## src/rtl/menu_selector_if.sv

```systemverilog
// Button/menu bus between the board-side button pins, the game FSM and the
// menu selector. Master is the game/board side, slave is the selector.
interface menu_selector_if;
  logic       i_enable;
  logic       i_btn_left;
  logic       i_btn_right;
  logic       i_btn_confirm;
  logic [1:0] o_cursor_position;
  logic       o_menu_active;
  logic       o_select_valid;
  logic [1:0] o_select_item;

  modport master (
    output i_enable, i_btn_left, i_btn_right, i_btn_confirm,
    input  o_cursor_position, o_menu_active, o_select_valid, o_select_item
  );

  modport slave (
    input  i_enable, i_btn_left, i_btn_right, i_btn_confirm,
    output o_cursor_position, o_menu_active, o_select_valid, o_select_item
  );
endinterface

```

## src/rtl/menu_selector.sv

```systemverilog
// Battle-menu selector: synchronises and debounces LEFT/RIGHT/CONFIRM,
// moves a 2-bit cursor index (FIGHT/ACT/ITEM/MERCY) and reports the
// confirmed choice once per menu entry.
//
// state      | meaning
// -----------+-------------------------------------------------------
// S_DISABLED | menu phase inactive, button events ignored
// S_NAV      | cursor follows left/right events, waiting for confirm
// S_LOCK     | choice confirmed, everything ignored until disable
module menu_selector #(
  parameter int DEBOUNCE_CYCLES = 1_000_000,
  parameter int WRAP            = 1,
  parameter int RESET_ON_ENTER  = 1
) (
  input logic       i_clk,
  input logic       i_rst_n,
  menu_selector_if.slave bus
);

  localparam int            CW     = $clog2(DEBOUNCE_CYCLES + 1);
  // Level flips on the cycle the count would reach DEBOUNCE_CYCLES.
  localparam logic [CW-1:0] CNT_TC = CW'(DEBOUNCE_CYCLES - 1);

  localparam int BTN_L = 0;
  localparam int BTN_R = 1;
  localparam int BTN_C = 2;

  typedef enum logic [1:0] {
    S_DISABLED = 2'd0,
    S_NAV      = 2'd1,
    S_LOCK     = 2'd2
  } state_t;

  logic [2:0]    w_raw;
  logic [2:0]    r_sync1;
  logic [2:0]    r_sync2;
  logic [2:0]    r_deb;
  logic [2:0]    r_deb_d;
  logic [2:0]    r_evt;
  logic [CW-1:0] r_cnt [3];

  state_t     r_state;
  state_t     w_state_nxt;
  logic [1:0] r_index;
  logic [1:0] w_index_nxt;
  logic [1:0] r_sel_item;
  logic [1:0] w_sel_item_nxt;
  logic       r_sel_valid;
  logic       w_sel_valid_nxt;

  assign w_raw = {bus.i_btn_confirm, bus.i_btn_right, bus.i_btn_left};

  // Two-flop synchronizer for the asynchronous button pins.
  always_ff @(posedge i_clk or negedge i_rst_n) begin
    if (!i_rst_n) begin
      r_sync1 <= '0;
      r_sync2 <= '0;
    end else begin
      r_sync1 <= w_raw;
      r_sync2 <= r_sync1;
    end
  end

  // Debounce: accept a new level only after it is stable DEBOUNCE_CYCLES samples.
  always_ff @(posedge i_clk or negedge i_rst_n) begin
    if (!i_rst_n) begin
      r_deb <= '0;
      for (int i = 0; i < 3; i++) r_cnt[i] <= '0;
    end else begin
      for (int i = 0; i < 3; i++) begin
        if (r_sync2[i] == r_deb[i]) begin
          r_cnt[i] <= '0;
        end else if (r_cnt[i] == CNT_TC) begin
          r_cnt[i] <= '0;
          r_deb[i] <= r_sync2[i];
        end else begin
          r_cnt[i] <= r_cnt[i] + 1'b1;
        end
      end
    end
  end

  // Registered one-cycle press event on each debounced rising edge.
  always_ff @(posedge i_clk or negedge i_rst_n) begin
    if (!i_rst_n) begin
      r_deb_d <= '0;
      r_evt   <= '0;
    end else begin
      r_deb_d <= r_deb;
      r_evt   <= r_deb & ~r_deb_d;
    end
  end

  // FSM state and registered outputs.
  always_ff @(posedge i_clk or negedge i_rst_n) begin
    if (!i_rst_n) begin
      r_state     <= S_DISABLED;
      r_index     <= 2'd0;
      r_sel_item  <= 2'd0;
      r_sel_valid <= 1'b0;
    end else begin
      r_state     <= w_state_nxt;
      r_index     <= w_index_nxt;
      r_sel_item  <= w_sel_item_nxt;
      r_sel_valid <= w_sel_valid_nxt;
    end
  end

  // Next-state, cursor movement and confirm capture.
  always_comb begin
    w_state_nxt     = r_state;
    w_index_nxt     = r_index;
    w_sel_item_nxt  = r_sel_item;
    w_sel_valid_nxt = 1'b0;
    unique case (r_state)
      S_DISABLED: begin
        if (bus.i_enable) begin
          w_state_nxt = S_NAV;
          if (RESET_ON_ENTER != 0) w_index_nxt = 2'd0;
        end
      end
      S_NAV: begin
        if (!bus.i_enable) begin
          w_state_nxt = S_DISABLED;
        end else if (r_evt[BTN_C]) begin
          // Confirm wins over a simultaneous move; index stays put.
          w_state_nxt     = S_LOCK;
          w_sel_item_nxt  = r_index;
          w_sel_valid_nxt = 1'b1;
        end else if (r_evt[BTN_L] && r_evt[BTN_R]) begin
          w_index_nxt = r_index;
        end else if (r_evt[BTN_R]) begin
          if (r_index == 2'd3 && WRAP == 0) w_index_nxt = r_index;
          else                              w_index_nxt = r_index + 2'd1;
        end else if (r_evt[BTN_L]) begin
          if (r_index == 2'd0 && WRAP == 0) w_index_nxt = r_index;
          else                              w_index_nxt = r_index - 2'd1;
        end
      end
      S_LOCK: begin
        if (!bus.i_enable) w_state_nxt = S_DISABLED;
      end
      default: begin
        w_state_nxt = S_DISABLED;
      end
    endcase
  end

  assign bus.o_cursor_position = r_index;
  assign bus.o_menu_active     = (r_state == S_NAV);
  assign bus.o_select_valid    = r_sel_valid;
  assign bus.o_select_item     = r_sel_item;

endmodule

```

## src/flat_wrapper.sv

```systemverilog
// flat-port wrapper written by rule: the top's interface ports become plain ports
module menu_selector_flat 
#(
  parameter int DEBOUNCE_CYCLES = 1_000_000,
  parameter int WRAP            = 1,
  parameter int RESET_ON_ENTER  = 1
)
  (i_clk, i_rst_n, bus_i_enable, bus_i_btn_left, bus_i_btn_right, bus_i_btn_confirm, bus_o_cursor_position, bus_o_menu_active, bus_o_select_valid, bus_o_select_item);
  menu_selector_if bus_i ();
  input logic i_clk;
  input logic i_rst_n;
  input wire logic [$bits(bus_i.i_enable)-1:0] bus_i_enable;
  input wire logic [$bits(bus_i.i_btn_left)-1:0] bus_i_btn_left;
  input wire logic [$bits(bus_i.i_btn_right)-1:0] bus_i_btn_right;
  input wire logic [$bits(bus_i.i_btn_confirm)-1:0] bus_i_btn_confirm;
  output wire logic [$bits(bus_i.o_cursor_position)-1:0] bus_o_cursor_position;
  output wire logic [$bits(bus_i.o_menu_active)-1:0] bus_o_menu_active;
  output wire logic [$bits(bus_i.o_select_valid)-1:0] bus_o_select_valid;
  output wire logic [$bits(bus_i.o_select_item)-1:0] bus_o_select_item;
  assign bus_i.i_enable = bus_i_enable;
  assign bus_i.i_btn_left = bus_i_btn_left;
  assign bus_i.i_btn_right = bus_i_btn_right;
  assign bus_i.i_btn_confirm = bus_i_btn_confirm;
  assign bus_o_cursor_position = bus_i.o_cursor_position;
  assign bus_o_menu_active = bus_i.o_menu_active;
  assign bus_o_select_valid = bus_i.o_select_valid;
  assign bus_o_select_item = bus_i.o_select_item;
  menu_selector #(.DEBOUNCE_CYCLES(DEBOUNCE_CYCLES), .WRAP(WRAP), .RESET_ON_ENTER(RESET_ON_ENTER)) u_core (.i_clk(i_clk), .i_rst_n(i_rst_n), .bus(bus_i));
endmodule
```

## config.mk

```make
export PLATFORM = ihp-sg13g2
export DESIGN_NAME = menu_selector_flat
export DESIGN_NICKNAME = d
export VERILOG_FILES = /design/src/rtl/menu_selector_if.sv /design/src/rtl/menu_selector.sv /design/src/flat_wrapper.sv
export SDC_FILE = /design/constraint.sdc
export NUM_CORES = 1
export LEC_CHECK = 0
export BUFFER_PORTS_ARGS = -buffer_cell sg13g2_buf_4
export CAP_MARGIN = 40
export CORE_ASPECT_RATIO = 0.75
export CORE_MARGIN = 20
export CORE_UTILIZATION = 65
export DETAILED_ROUTE_END_ITERATION = 10
export GPL_TIMING_DRIVEN = 0
export PLACE_DENSITY = 0.87
export SYNTH_ARGS = -nofsm -noshare
export SYNTH_HDL_FRONTEND = slang
export SYNTH_SLANG_ARGS = --single-unit
```

## constraint.sdc

```tcl
create_clock -name i_clk -period 2.3 [get_ports i_clk]
set_clock_uncertainty 0.15 [all_clocks]
set_input_delay 0.115 -clock i_clk [delete_from_list [all_inputs] [get_ports i_clk]]
set_output_delay 0.115 -clock i_clk [all_outputs]
set_load 0.01 [all_outputs]
```

== Word-level counts from Yosys, hierarchy flattened ==
Cells that the tools add are included.

* Output and inout port bits: 6
* Bits of input ports: 6
* Logic and storage cells: 69
* Flip-flop bits (word level): 82

* Bitwise operators: 5
* Multiplexer cells: 21
* Equality and inequality tests: 15
* Reductions and logical operators: 9
* Add/subtract/negate cells: 5

{| class="wikitable"
|+ Operator list
! kind !! number
|-
| 20-bit two-way mux || 6
|-
| 20-bit by 1-bit adder with 20-bit output, second input constant || 3
|-
| 20-bit equality test, second input constant || 3
|-
| 2-bit two-way mux || 10
|-
| 2-bit inequality test, second input constant || 5
|-
| 2-bit one-hot mux with 3 select lines || 1
|-
| 2-bit AND reduction || 3
|-
| 3-bit AND reduction || 2
|-
| 6-bit AND reduction || 1
|-
| 2-bit one-hot mux with 2 select lines || 1
|-
| 3-bit bitwise AND || 1
|-
| 1-bit equality test || 3
|-
| 1-bit two-way mux || 3
|-
| 3-bit by 1-bit inequality test with 1-bit output, second input constant || 1
|-
| 3-bit by 2-bit inequality test with 1-bit output, second input constant || 1
|-
| 1-bit inverter || 3
|-
| 3-bit inverter || 1
|-
| 2-bit by 1-bit adder with 2-bit output, second input constant || 1
|-
| 2-bit by 1-bit equality test with 1-bit output, second input constant || 1
|-
| 2-bit equality test, second input constant || 1
|-
| 2-bit logical NOT || 1
|-
| 2-bit nonzero test || 1
|-
| 2-bit by 1-bit subtractor with 2-bit output, second input constant || 1
|-
| 1-bit logical AND || 1
|}

== Logic depth before layout (Yosys ltp) ==
Gate-level depths: netlist (run 1).

* Word-level depth: 7
* Gate-level depth with buffers: 6
* Gate-level depth less buffers: 5

== Least setup slack after synthesis (run 1) ==
No wires, ideal clock.

* Path kind: register to register
* From: register u_core.r_cnt[20] in the netlist's numbering
* To: register u_core.r_cnt[33] in the netlist's numbering
* Cell stages (with the launch flop): 6
* Data required time: 2,025 ps
* Slack: 946 ps
* Arrival: 1,079 ps
* Period minus slack after synthesis: 1,354 ps
* Cell sequence: dfrbpq_1 nand4_1 nor3_2 nand4_1 or2_1 a21oi_2

* Word-level cells in the longest chain between the ends: 3

{| class="wikitable"
|+ Ends and longest elaborated chain
! item !! line !! text
|-
| start: declaration || menu_selector.sv:40 || <nowiki>logic [CW-1:0] r_cnt [3];</nowiki>
|-
| start signal: indexed assignment || menu_selector.sv:77 || <nowiki>r_cnt[i] <= r_cnt[i] + 1'b1;</nowiki>
|-
| 20-bit by 1-bit adder with 20-bit output / 20-bit equality test (equally long branches) || menu_selector.sv:77, menu_selector.sv:73 ||
|-
| 20-bit two-way mux * || menu_selector.sv:73 || <nowiki>end else if (r_cnt[i] == CNT_TC) begin</nowiki>
|-
| 20-bit two-way mux * || menu_selector.sv:71 || <nowiki>if (r_sync2[i] == r_deb[i]) begin</nowiki>
|}

Mark *: on every way between the ends. The rest lies on a longest branch, timed or not.
A chain may end at the register's enable or synchronous reset.

== Final worst setup path (run 1) ==
Same ends and word-level chain as after synthesis.

==> out/qor.txt, run 1 <==
CTS Buf Count = 17
reg2reg end = u_core.r_cnt[33]
cells along the critical path = nand4_1 -> nor3_2 -> nand4_1 -> or2_1 -> a21oi_2
Detail Route Antenna Nets = 0
CP Class = flop to flop
final slew viol count = 0
worst path bufs/invs = 0
RSZ-0062 raised after global routing = no
fmax = 0.621 GHz
critical path's slowest cell = nand4_1
Clock Pin Slew Worst Setup and Hold Paths = 0.04 ns
vias in the first global route = 2,655
Post-Synthesis Cell Area = 0.00663 mm2
fin worst setup slack = 0.690 ns
max-fanout violation count = 1
H-tree levels = 4
post-cts gate resize count = 0
antenna cell count = 0
TritonCTS clock tree = built
Critical Path Start Type = flop
WP data required = 2.37 ns
R2R cell count = 5
antenna violations before repair = 0
Root Driver = buf_4
register area share after synthesis = 60.6%
Routed WL per cell = 22.9 um
Core Util, Final = 77.3%
die area = 0.0200 mm2
syn nets = 344
Relative slew margins = 81.9%
num rows = 22
worst-path fanout max = 6
Hold Path Class = flop to flop
Pre-antenna DRT Iters = 4
# DRC = 0
Area Overhead vs Synth = 12.7%
final RePlAce weighted congestion = 0.470
clk buf depth = 2
fill cell count = 367
leading cell type in the layout, fill and taps excluded = dfrbpq_1
grt ovf = 0
min-delay src = u_core.r_sync1[0]
Post-Syn Instances = 338
final WL = 9240 um
Metal3 wire length = 4160 um
Avg Synthesized Cell Area = 19.6 um2
Post-CTS Setup Bufs = 0
global-route wire length before repair = 15,700 um
Initial Utilization = 68.6%
distinct cell type count after synthesis = 25
status = finished with violations
critical path arrival = 1.68 ns
setup_tns = 0 ns
Worst-Margin Slew = 0.454 ns
share of layout cells above drive strength 1 = 8.44%
Hold Path Depth = 0
Slowest Stage Delay on Critical Path = 0.40 ns
CP delay by family, top = simple AND/OR/NAND/NOR gates
Final min period = 1.61 ns
post-detail-place hpwl = 6550 um
clock latency on the worst-skew pair = 0.34 ns
most frequent cell on the critical path = nand4_1
Critical Path Sink Type = flop
power per cell area = 398 mW/mm2
Metal4 Wirelength = 182 um
largest net degree at the start of global routing = 17
input/output buffers = 11
1st-iter DRT viols = 127
non-filler cells, final = 403
Leak Pwr = 186 nW
failing checks = max-fanout violations
I/O pins = 12
number of max-cap violations = 0
Die Ht = 127 um
total number of vias = 2,470
R2R Setup Slk = 0.69 ns
Max VDD drop = 0.00431 V
Tap Count = 0
final setup vio count = 0
commonest non-fill, non-tap cells in the layout = dfrbpq_1, nor2_1, xor2_1
Hold Fails Final Rpt = 0
Metal2 Wirelength = 4900 um
GRT Overall Usage = 6.95%
core region area = 0.00966 mm2
via/cell ratio = 6.13
synthesis-stage register bit count = 82
synth warn = 1
Layout Nets = 397
TritonCTS sink count = 82
worst flop-to-flop path startpoint = u_core.r_cnt[20]
Die X = 157 um
placed instance count = 367
Crit. Startpoint = u_core.r_cnt[20]
number of cells on the critical path = 5
Final period util = 70.0%
Hold Path Sink = u_core.r_sync2[0]
DP Worst Slack = 0.720 ns
## through the flow
stage	power [mW]	cell area [um2]	hold WS, ns
floorplan	2.02	6630	-0.00277
global placement	2.05	6790	0.0350
detailed placement	2.07	6920	0.0370
CTS	2.98	7470	0.0465
global route	3.05	7470	0.0472
finish	2.97	7470	0.0444
## cell usage after synthesis, drive strengths merged
master	number	area share, %
nand2b	4	0.63
and4	2	0.44
dfrbpq	82	61
nand4	18	3.0
mux2	5	1.4
nand2	23	2.5
nor4	10	1.8
o21ai	3	0.41
nand3	19	2.6
and2	5	0.68
or3	1	0.19
nor3	7	1.3
and3	3	0.58
buf	4	0.44
inv	12	0.99
a21oi	4	0.63
nor2	65	7.1
xnor2	27	5.9
xor2	34	7.4
nor2b	8	1.1
or2	2	0.27
## cell type report
cell class	count	area [um2]	share of cell area [%]
Sequential cell	82	4020	53.8
Multi-Input combinational cell	240	2510	33.7
Clock buffer	17	392	5.25
Timing Repair Buffer	34	372	4.98
Clock inverter	14	76.2	1.02
Inverter	12	65.3	0.875
Buffer	4	29.0	0.389
## where the power goes
part,switching (mW),total (mW),internal (mW)
sequential,0.0171,1.97,1.95
clock,0.375,0.918,0.543
combinational,0.0455,0.0809,0.0354
## flip-flops by register name, indices dropped and copies added (netlist names)
register                      count
u_core.r_cnt                     60
u_core.r_deb                      3
u_core.r_deb_d                    3
u_core.r_evt                      3
u_core.r_sync1                    3
u_core.r_sync2                    3
u_core.bus.o_cursor_position      2
u_core.bus.o_select_item          2
u_core.r_state                    2
u_core.bus.o_select_valid         1
## metal layers
metal   global-route usage [%]  share of wire, %  vias to the layer above
Metal2                    17.6                53                     1116
Metal3                    11.0                45                       45
Metal4                       0               2.0                        0
Metal1                       -                 -                     1309
Metal5                       0                 0                        -
## what timing repair did
item                                    in CTS  in global routing
hold buffers                                 5                  0
endpoints found under the setup margin       0                  0
endpoints found under the hold margin       11                  0
## how the worst max path moves through the flow
| stage | end | slack [ns] |
|---|---|---|
| after detailed placement | u_core.r_cnt[33] | 0.72 |
| after CTS | u_core.r_cnt[33] | 0.70 |
| after global routing | u_core.r_cnt[33] | 0.56 |
| final | u_core.r_cnt[33] | 0.69 |
| after global placement | u_core.r_cnt[33] | 0.79 |
| after floorplan | u_core.r_cnt[33] | 0.95 |
## logic make-up after synthesis
logic type      synth area share (%)
compound gates                  1.04
simple gates                    22.2
buf+inv                         1.42
flops                           60.6
xor+xnor                        13.4
mux                             1.37
Power figures use the tool's default switching activity.
==> run 2, diff against run 1 <==
CORE_UTILIZATION = 60   (was 65)
PLACE_DENSITY = 0.81   (was 0.87)
clock period = 1.5 ns   (was 2.3 ns; I/O delays follow)
==> run 2 against run 1 <==
The run still ends with max-fanout violations unresolved. Sequential share of layout area fell by 0.36 points. Count of clock-buffer cells in the layout did not move. Register-to-register slack got worse by 0.59 ns. Clock power rose by 51%. Wire length fell by 3.3%. Die area rose by 5.9%. Combinational power rose by 53%.
==> out/qor.txt, run 2 (synthesis gave the netlist of run 1 again) <==
Leak Pwr = 236 nW
critical path's slowest cell = dfrbpq_1
Hold Path Class = flop to flop
Metal2 GRT Util = 13.8%
largest net degree at the start of global routing = 17
Routed WL per cell = 22.0 um
fmax = 0.714 GHz
WP data required = 1.56 ns
Core Util, Final = 71.5%
Die X = 161 um
via/cell ratio = 5.92
Detail Route Antenna Nets = 0
CTS Buf Count = 17
Critical Path Sink Type = flop
placed instance count = 367
vias in the first global route = 2,584
leading cell type in the layout, fill and taps excluded = dfrbpq_1
cells along the critical path = nand4_1 -> buf_1 -> nor3_1 -> nand4_1 -> buf_1 -> mux2_1
final setup vio count = 0
die area = 0.0211 mm2
TritonCTS sink count = 82
gr busiest metal = Metal2
Initial Utilization = 63.0%
DP Worst Slack = -0.110 ns
Slowest Stage Delay on Critical Path = 0.22 ns
input/output buffers = 11
setup_tns = 0 ns
max reg flops = 60
Layout Nets = 401
worst path bufs/invs = 2
Metal4 GRT Util = 0%
final slew viol count = 0
core region area = 0.0105 mm2
fill cell count = 423
max-fanout violation count = 1
GRT Overall Usage = 6.03%
worst-path fanout max = 7
grt ovf = 0
antenna violations before repair = 0
Hold Slack = 0.0449 ns
CP delay by family, top = simple AND/OR/NAND/NOR gates
share of layout cells above drive strength 1 = 9.34%
Critical Path Start Type = flop
non-filler cells, final = 407
clock latency on the worst-skew pair = 0.33 ns
commonest non-fill, non-tap cells in the layout = dfrbpq_1, nor2_1, xor2_1
Final min period = 1.40 ns
status = finished with violations
post-detail-place hpwl = 6350 um
global-route wire length before repair = 15,000 um
final WL = 8940 um
CP Class = flop to flop
Worst-Margin Slew = 0.291 ns
largest reg by FF count = u_core.r_cnt
Final period util = 93.3%
critical path arrival = 1.46 ns
Tap Count = 0
final instance area = 0.00752 mm2
total number of vias = 2,409
final RePlAce weighted congestion = 0.478
H-tree levels = 4
fin worst setup slack = 0.0998 ns
TritonCTS clock tree = built
placed cell area = 0.00692 mm2
Clock Pin Slew Worst Setup and Hold Paths = 0.03 ns
Metal3 Usage GRT = 10.6%
failing checks = max-fanout violations
Tot Pwr = 4.54 mW
num rows = 23
Die Ht = 131 um
Area Overhead vs Synth = 13.4%
clk buf depth = 2
number of max-cap violations = 0
I/O pins = 12
Hold Fails Final Rpt = 0
Max VDD drop = 0.00779 V
# DRC = 0
Relative slew margins = 88.4%
power per cell area = 604 mW/mm2
Root Driver = buf_4
1st-iter DRT viols = 97
antenna cell count = 0
Pre-antenna DRT Iters = 4
==> run 2: final timing paths <==
| check | start | end | slack, ns | depth (start not counted) |
|---|---|---|---|---|
| max in group asynchronous | i_rst_n | u_core.r_cnt[53] | 0.32 | 5 |
| hold reg to reg | u_core.r_sync1[0] | u_core.r_sync2[0] | 0.04 | 0 |
| setup / recovery | u_core.r_cnt[1] | u_core.r_deb[2] | 0.1 | 6 |
| hold / removal | u_core.r_sync1[0] | u_core.r_sync2[0] | 0.04 | 0 |
| setup reg to reg | u_core.r_cnt[1] | u_core.r_deb[2] | 0.1 | 6 |
| min in group asynchronous | i_rst_n | u_core.r_cnt[27] | 0.29 | 3 |
==> run 2: cell type report <==
class                           instances  area [um2]  share of cell area, %
Inverter                               12        65.3                  0.869
Sequential cell                        82        4020                   53.4
Multi-Input combinational cell        240        2530                   33.6
Buffer                                  4        29.0                  0.386
Clock buffer                           17         392                   5.21
Timing Repair Buffer                   38         410                   5.45
Clock inverter                         14        76.2                   1.01
==> run 2: metal layers <==
layer   wire, um  share of wire, %
Metal3      4160                47
Metal5         0                 0
Metal4        55              0.62
Metal2      4720                53
==> run 2: power by group <==
part	internal (mW)	switching, mW
Sequential	2.99	0.0253
Combinational	0.0547	0.0689
Clock	0.831	0.564
==> run 2: worst register-to-register path, stage delays in order, from the launching register on <==
cell	delay (ns)
dfrbpq_1	0.22
nand4_1	0.12
buf_1	0.16
nor3_1	0.17
nand4_1	0.20
buf_1	0.12
mux2_1	0.13
==> run 2: what timing repair did <==
item,CTS,global route
endpoints found under the hold margin,14,0
gates resized for setup,0,2
hold buffers,5,0
pin swaps,0,3
setup buffers,2,2
setup endpoints to repair,12,9
==> run 3, diff against run 2 <==
MAX_ROUTING_LAYER = Metal4   (was not set)
==> run 3 against run 2 <==
The flow still finishes with violations (max-fanout violations). Sequential cell count is the same. Register-to-register slack barely moved. Critical path type unchanged. Setup slack got worse by 0.0070 ns.
==> out/qor.txt, run 3 (synthesis gave the netlist of run 1 again) <==
final RePlAce weighted congestion = 0.587
num rows = 23
Final min period = 1.41 ns
TritonCTS sink count = 82
NetSw = 0.662 mW
Hold Fails Final Rpt = 0
CTS Buf Count = 17
WP data required = 1.56 ns
leading cell type in the layout, fill and taps excluded = dfrbpq_1
H-tree levels = 4
core region area = 0.0105 mm2
Initial Utilization = 63.0%
grt ovf = 0
Pre-antenna DRT Iters = 4
worst-path fanout max = 7
Detail Route Antenna Nets = 0
max-fanout violation count = 1
fmax = 0.711 GHz
TritonCTS clock tree = built
Leak Pwr = 236 nW
max reg flops = 60
Die Ht = 131 um
clock latency on the worst-skew pair = 0.33 ns
CP Class = flop to flop
Layout Nets = 401
clk buf depth = 2
Routed WL per cell = 22.1 um
total number of vias = 2,411
global-route wire length before repair = 15,100 um
Die X = 161 um
combinational power share = 2.7%
Worst-Margin Slew = 0.291 ns
final slew viol count = 0
# DRC = 0
number of max-cap violations = 0
GRT Overall Usage = 8.39%
final WL = 8990 um
Tap Count = 0
Clock Pin Slew Worst Setup and Hold Paths = 0.03 ns
input/output buffers = 11
final instance area = 0.00752 mm2
1st-iter DRT viols = 110
failing checks = max-fanout violations
sw frac = 14.6%
critical path arrival = 1.47 ns
Tot Pwr = 4.54 mW
fill cell count = 423
share of total power in the clock network = 30.8%
power per cell area = 604 mW/mm2
Area Overhead vs Synth = 13.4%
Critical Path Sink Type = flop
status = finished with violations
Critical Path Start Type = flop
via/cell ratio = 5.92
Max VDD drop = 0.00781 V
Final period util = 93.8%
Hold Slack = 0.0443 ns
largest net degree at the start of global routing = 17
die area = 0.0211 mm2
DP Worst Slack = -0.110 ns
Relative slew margins = 88.4%
largest reg by FF count = u_core.r_cnt
P_int = 3.88 mW
Root Driver = buf_4
Hold Path Class = flop to flop
fin worst setup slack = 0.0929 ns
I/O pins = 12
commonest non-fill, non-tap cells in the layout = dfrbpq_1, nor2_1, xor2_1
vias in the first global route = 2,606
Reg power frac = 66.5%
post-detail-place hpwl = 6350 um
antenna violations before repair = 0
share of layout cells above drive strength 1 = 9.34%
placed cell area = 0.00692 mm2
antenna cell count = 0
final setup vio count = 0
==> run 3: cell counts in the layout (fill, tap and decap cells not counted) <==
No cell type changed its count.
==> run 3: metrics by stage <==
| step | util [%] | setup TNS, ns | instances |
|---|---|---|---|
| floorplan | - | 0 | 338 |
| global placement | 64.5 | -0.242 | 349 |
| detailed placement | 65.8 | -0.560 | 367 |
| CTS | 71.2 | 0 | 405 |
| global route | 71.5 | -0.000892 | 407 |
| finish | 71.5 | 0 | 407 |
==> run 3: worst paths after layout <==
kind,from,end,slack (ns),depth (start not counted)
max,u_core.r_cnt[1],u_core.r_deb[2],0.09,6
min,u_core.r_sync1[0],u_core.r_sync2[0],0.04,0
max reg2reg,u_core.r_cnt[1],u_core.r_deb[2],0.09,6
min reg2reg,u_core.r_sync1[0],u_core.r_sync2[0],0.04,0
max in group asynchronous,i_rst_n,u_core.r_cnt[53],0.30,5
min in group asynchronous,i_rst_n,u_core.r_cnt[27],0.30,3
==> run 3: power groups by stage <==
stage	Clock (mW)	Combinational, mW	Sequential (mW)
3_5_place_dp	0	0.116	3.05
5_1_grt	1.50	0.135	3.02
4_1_cts	1.42	0.125	3.02
3_3_place_gp	0	0.101	3.05
2_1_floorplan	0	0.0422	3.05
6_report	1.40	0.124	3.02
==> run 3: critical path: stages, from the launching register on <==
cell and delay (ns):
dfrbpq_1 0.23, nand4_1 0.12, buf_1 0.17, nor3_1 0.17, nand4_1 0.20, buf_1 0.12, mux2_1 0.13
==> run 3: per-layer routing <==
layer   track usage (%)  wire, um
Metal2             14.0      4730
Metal3             10.5      4190
Metal4                0        67
Metal5                -         0
==> run 3: area by class of cell <==
class | count | area, um2 | area share, %
sequential | 82 | 4020 | 53.4
timing repair buffer | 38 | 410 | 5.45
buffer | 4 | 29.0 | 0.386
clock buffer | 17 | 392 | 5.21
inverter | 12 | 65.3 | 0.869
multi-input combinational | 240 | 2530 | 33.6
clock inverter | 14 | 76.2 | 1.01
==> run 3: timing repair <==
item | CTS | global route
setup endpoints to repair | 12 | 9
pin swaps | 0 | 3
gates resized for setup | 0 | 2
setup buffers | 2 | 2
endpoints found under the hold margin | 14 | 0
hold buffers | 5 | 0
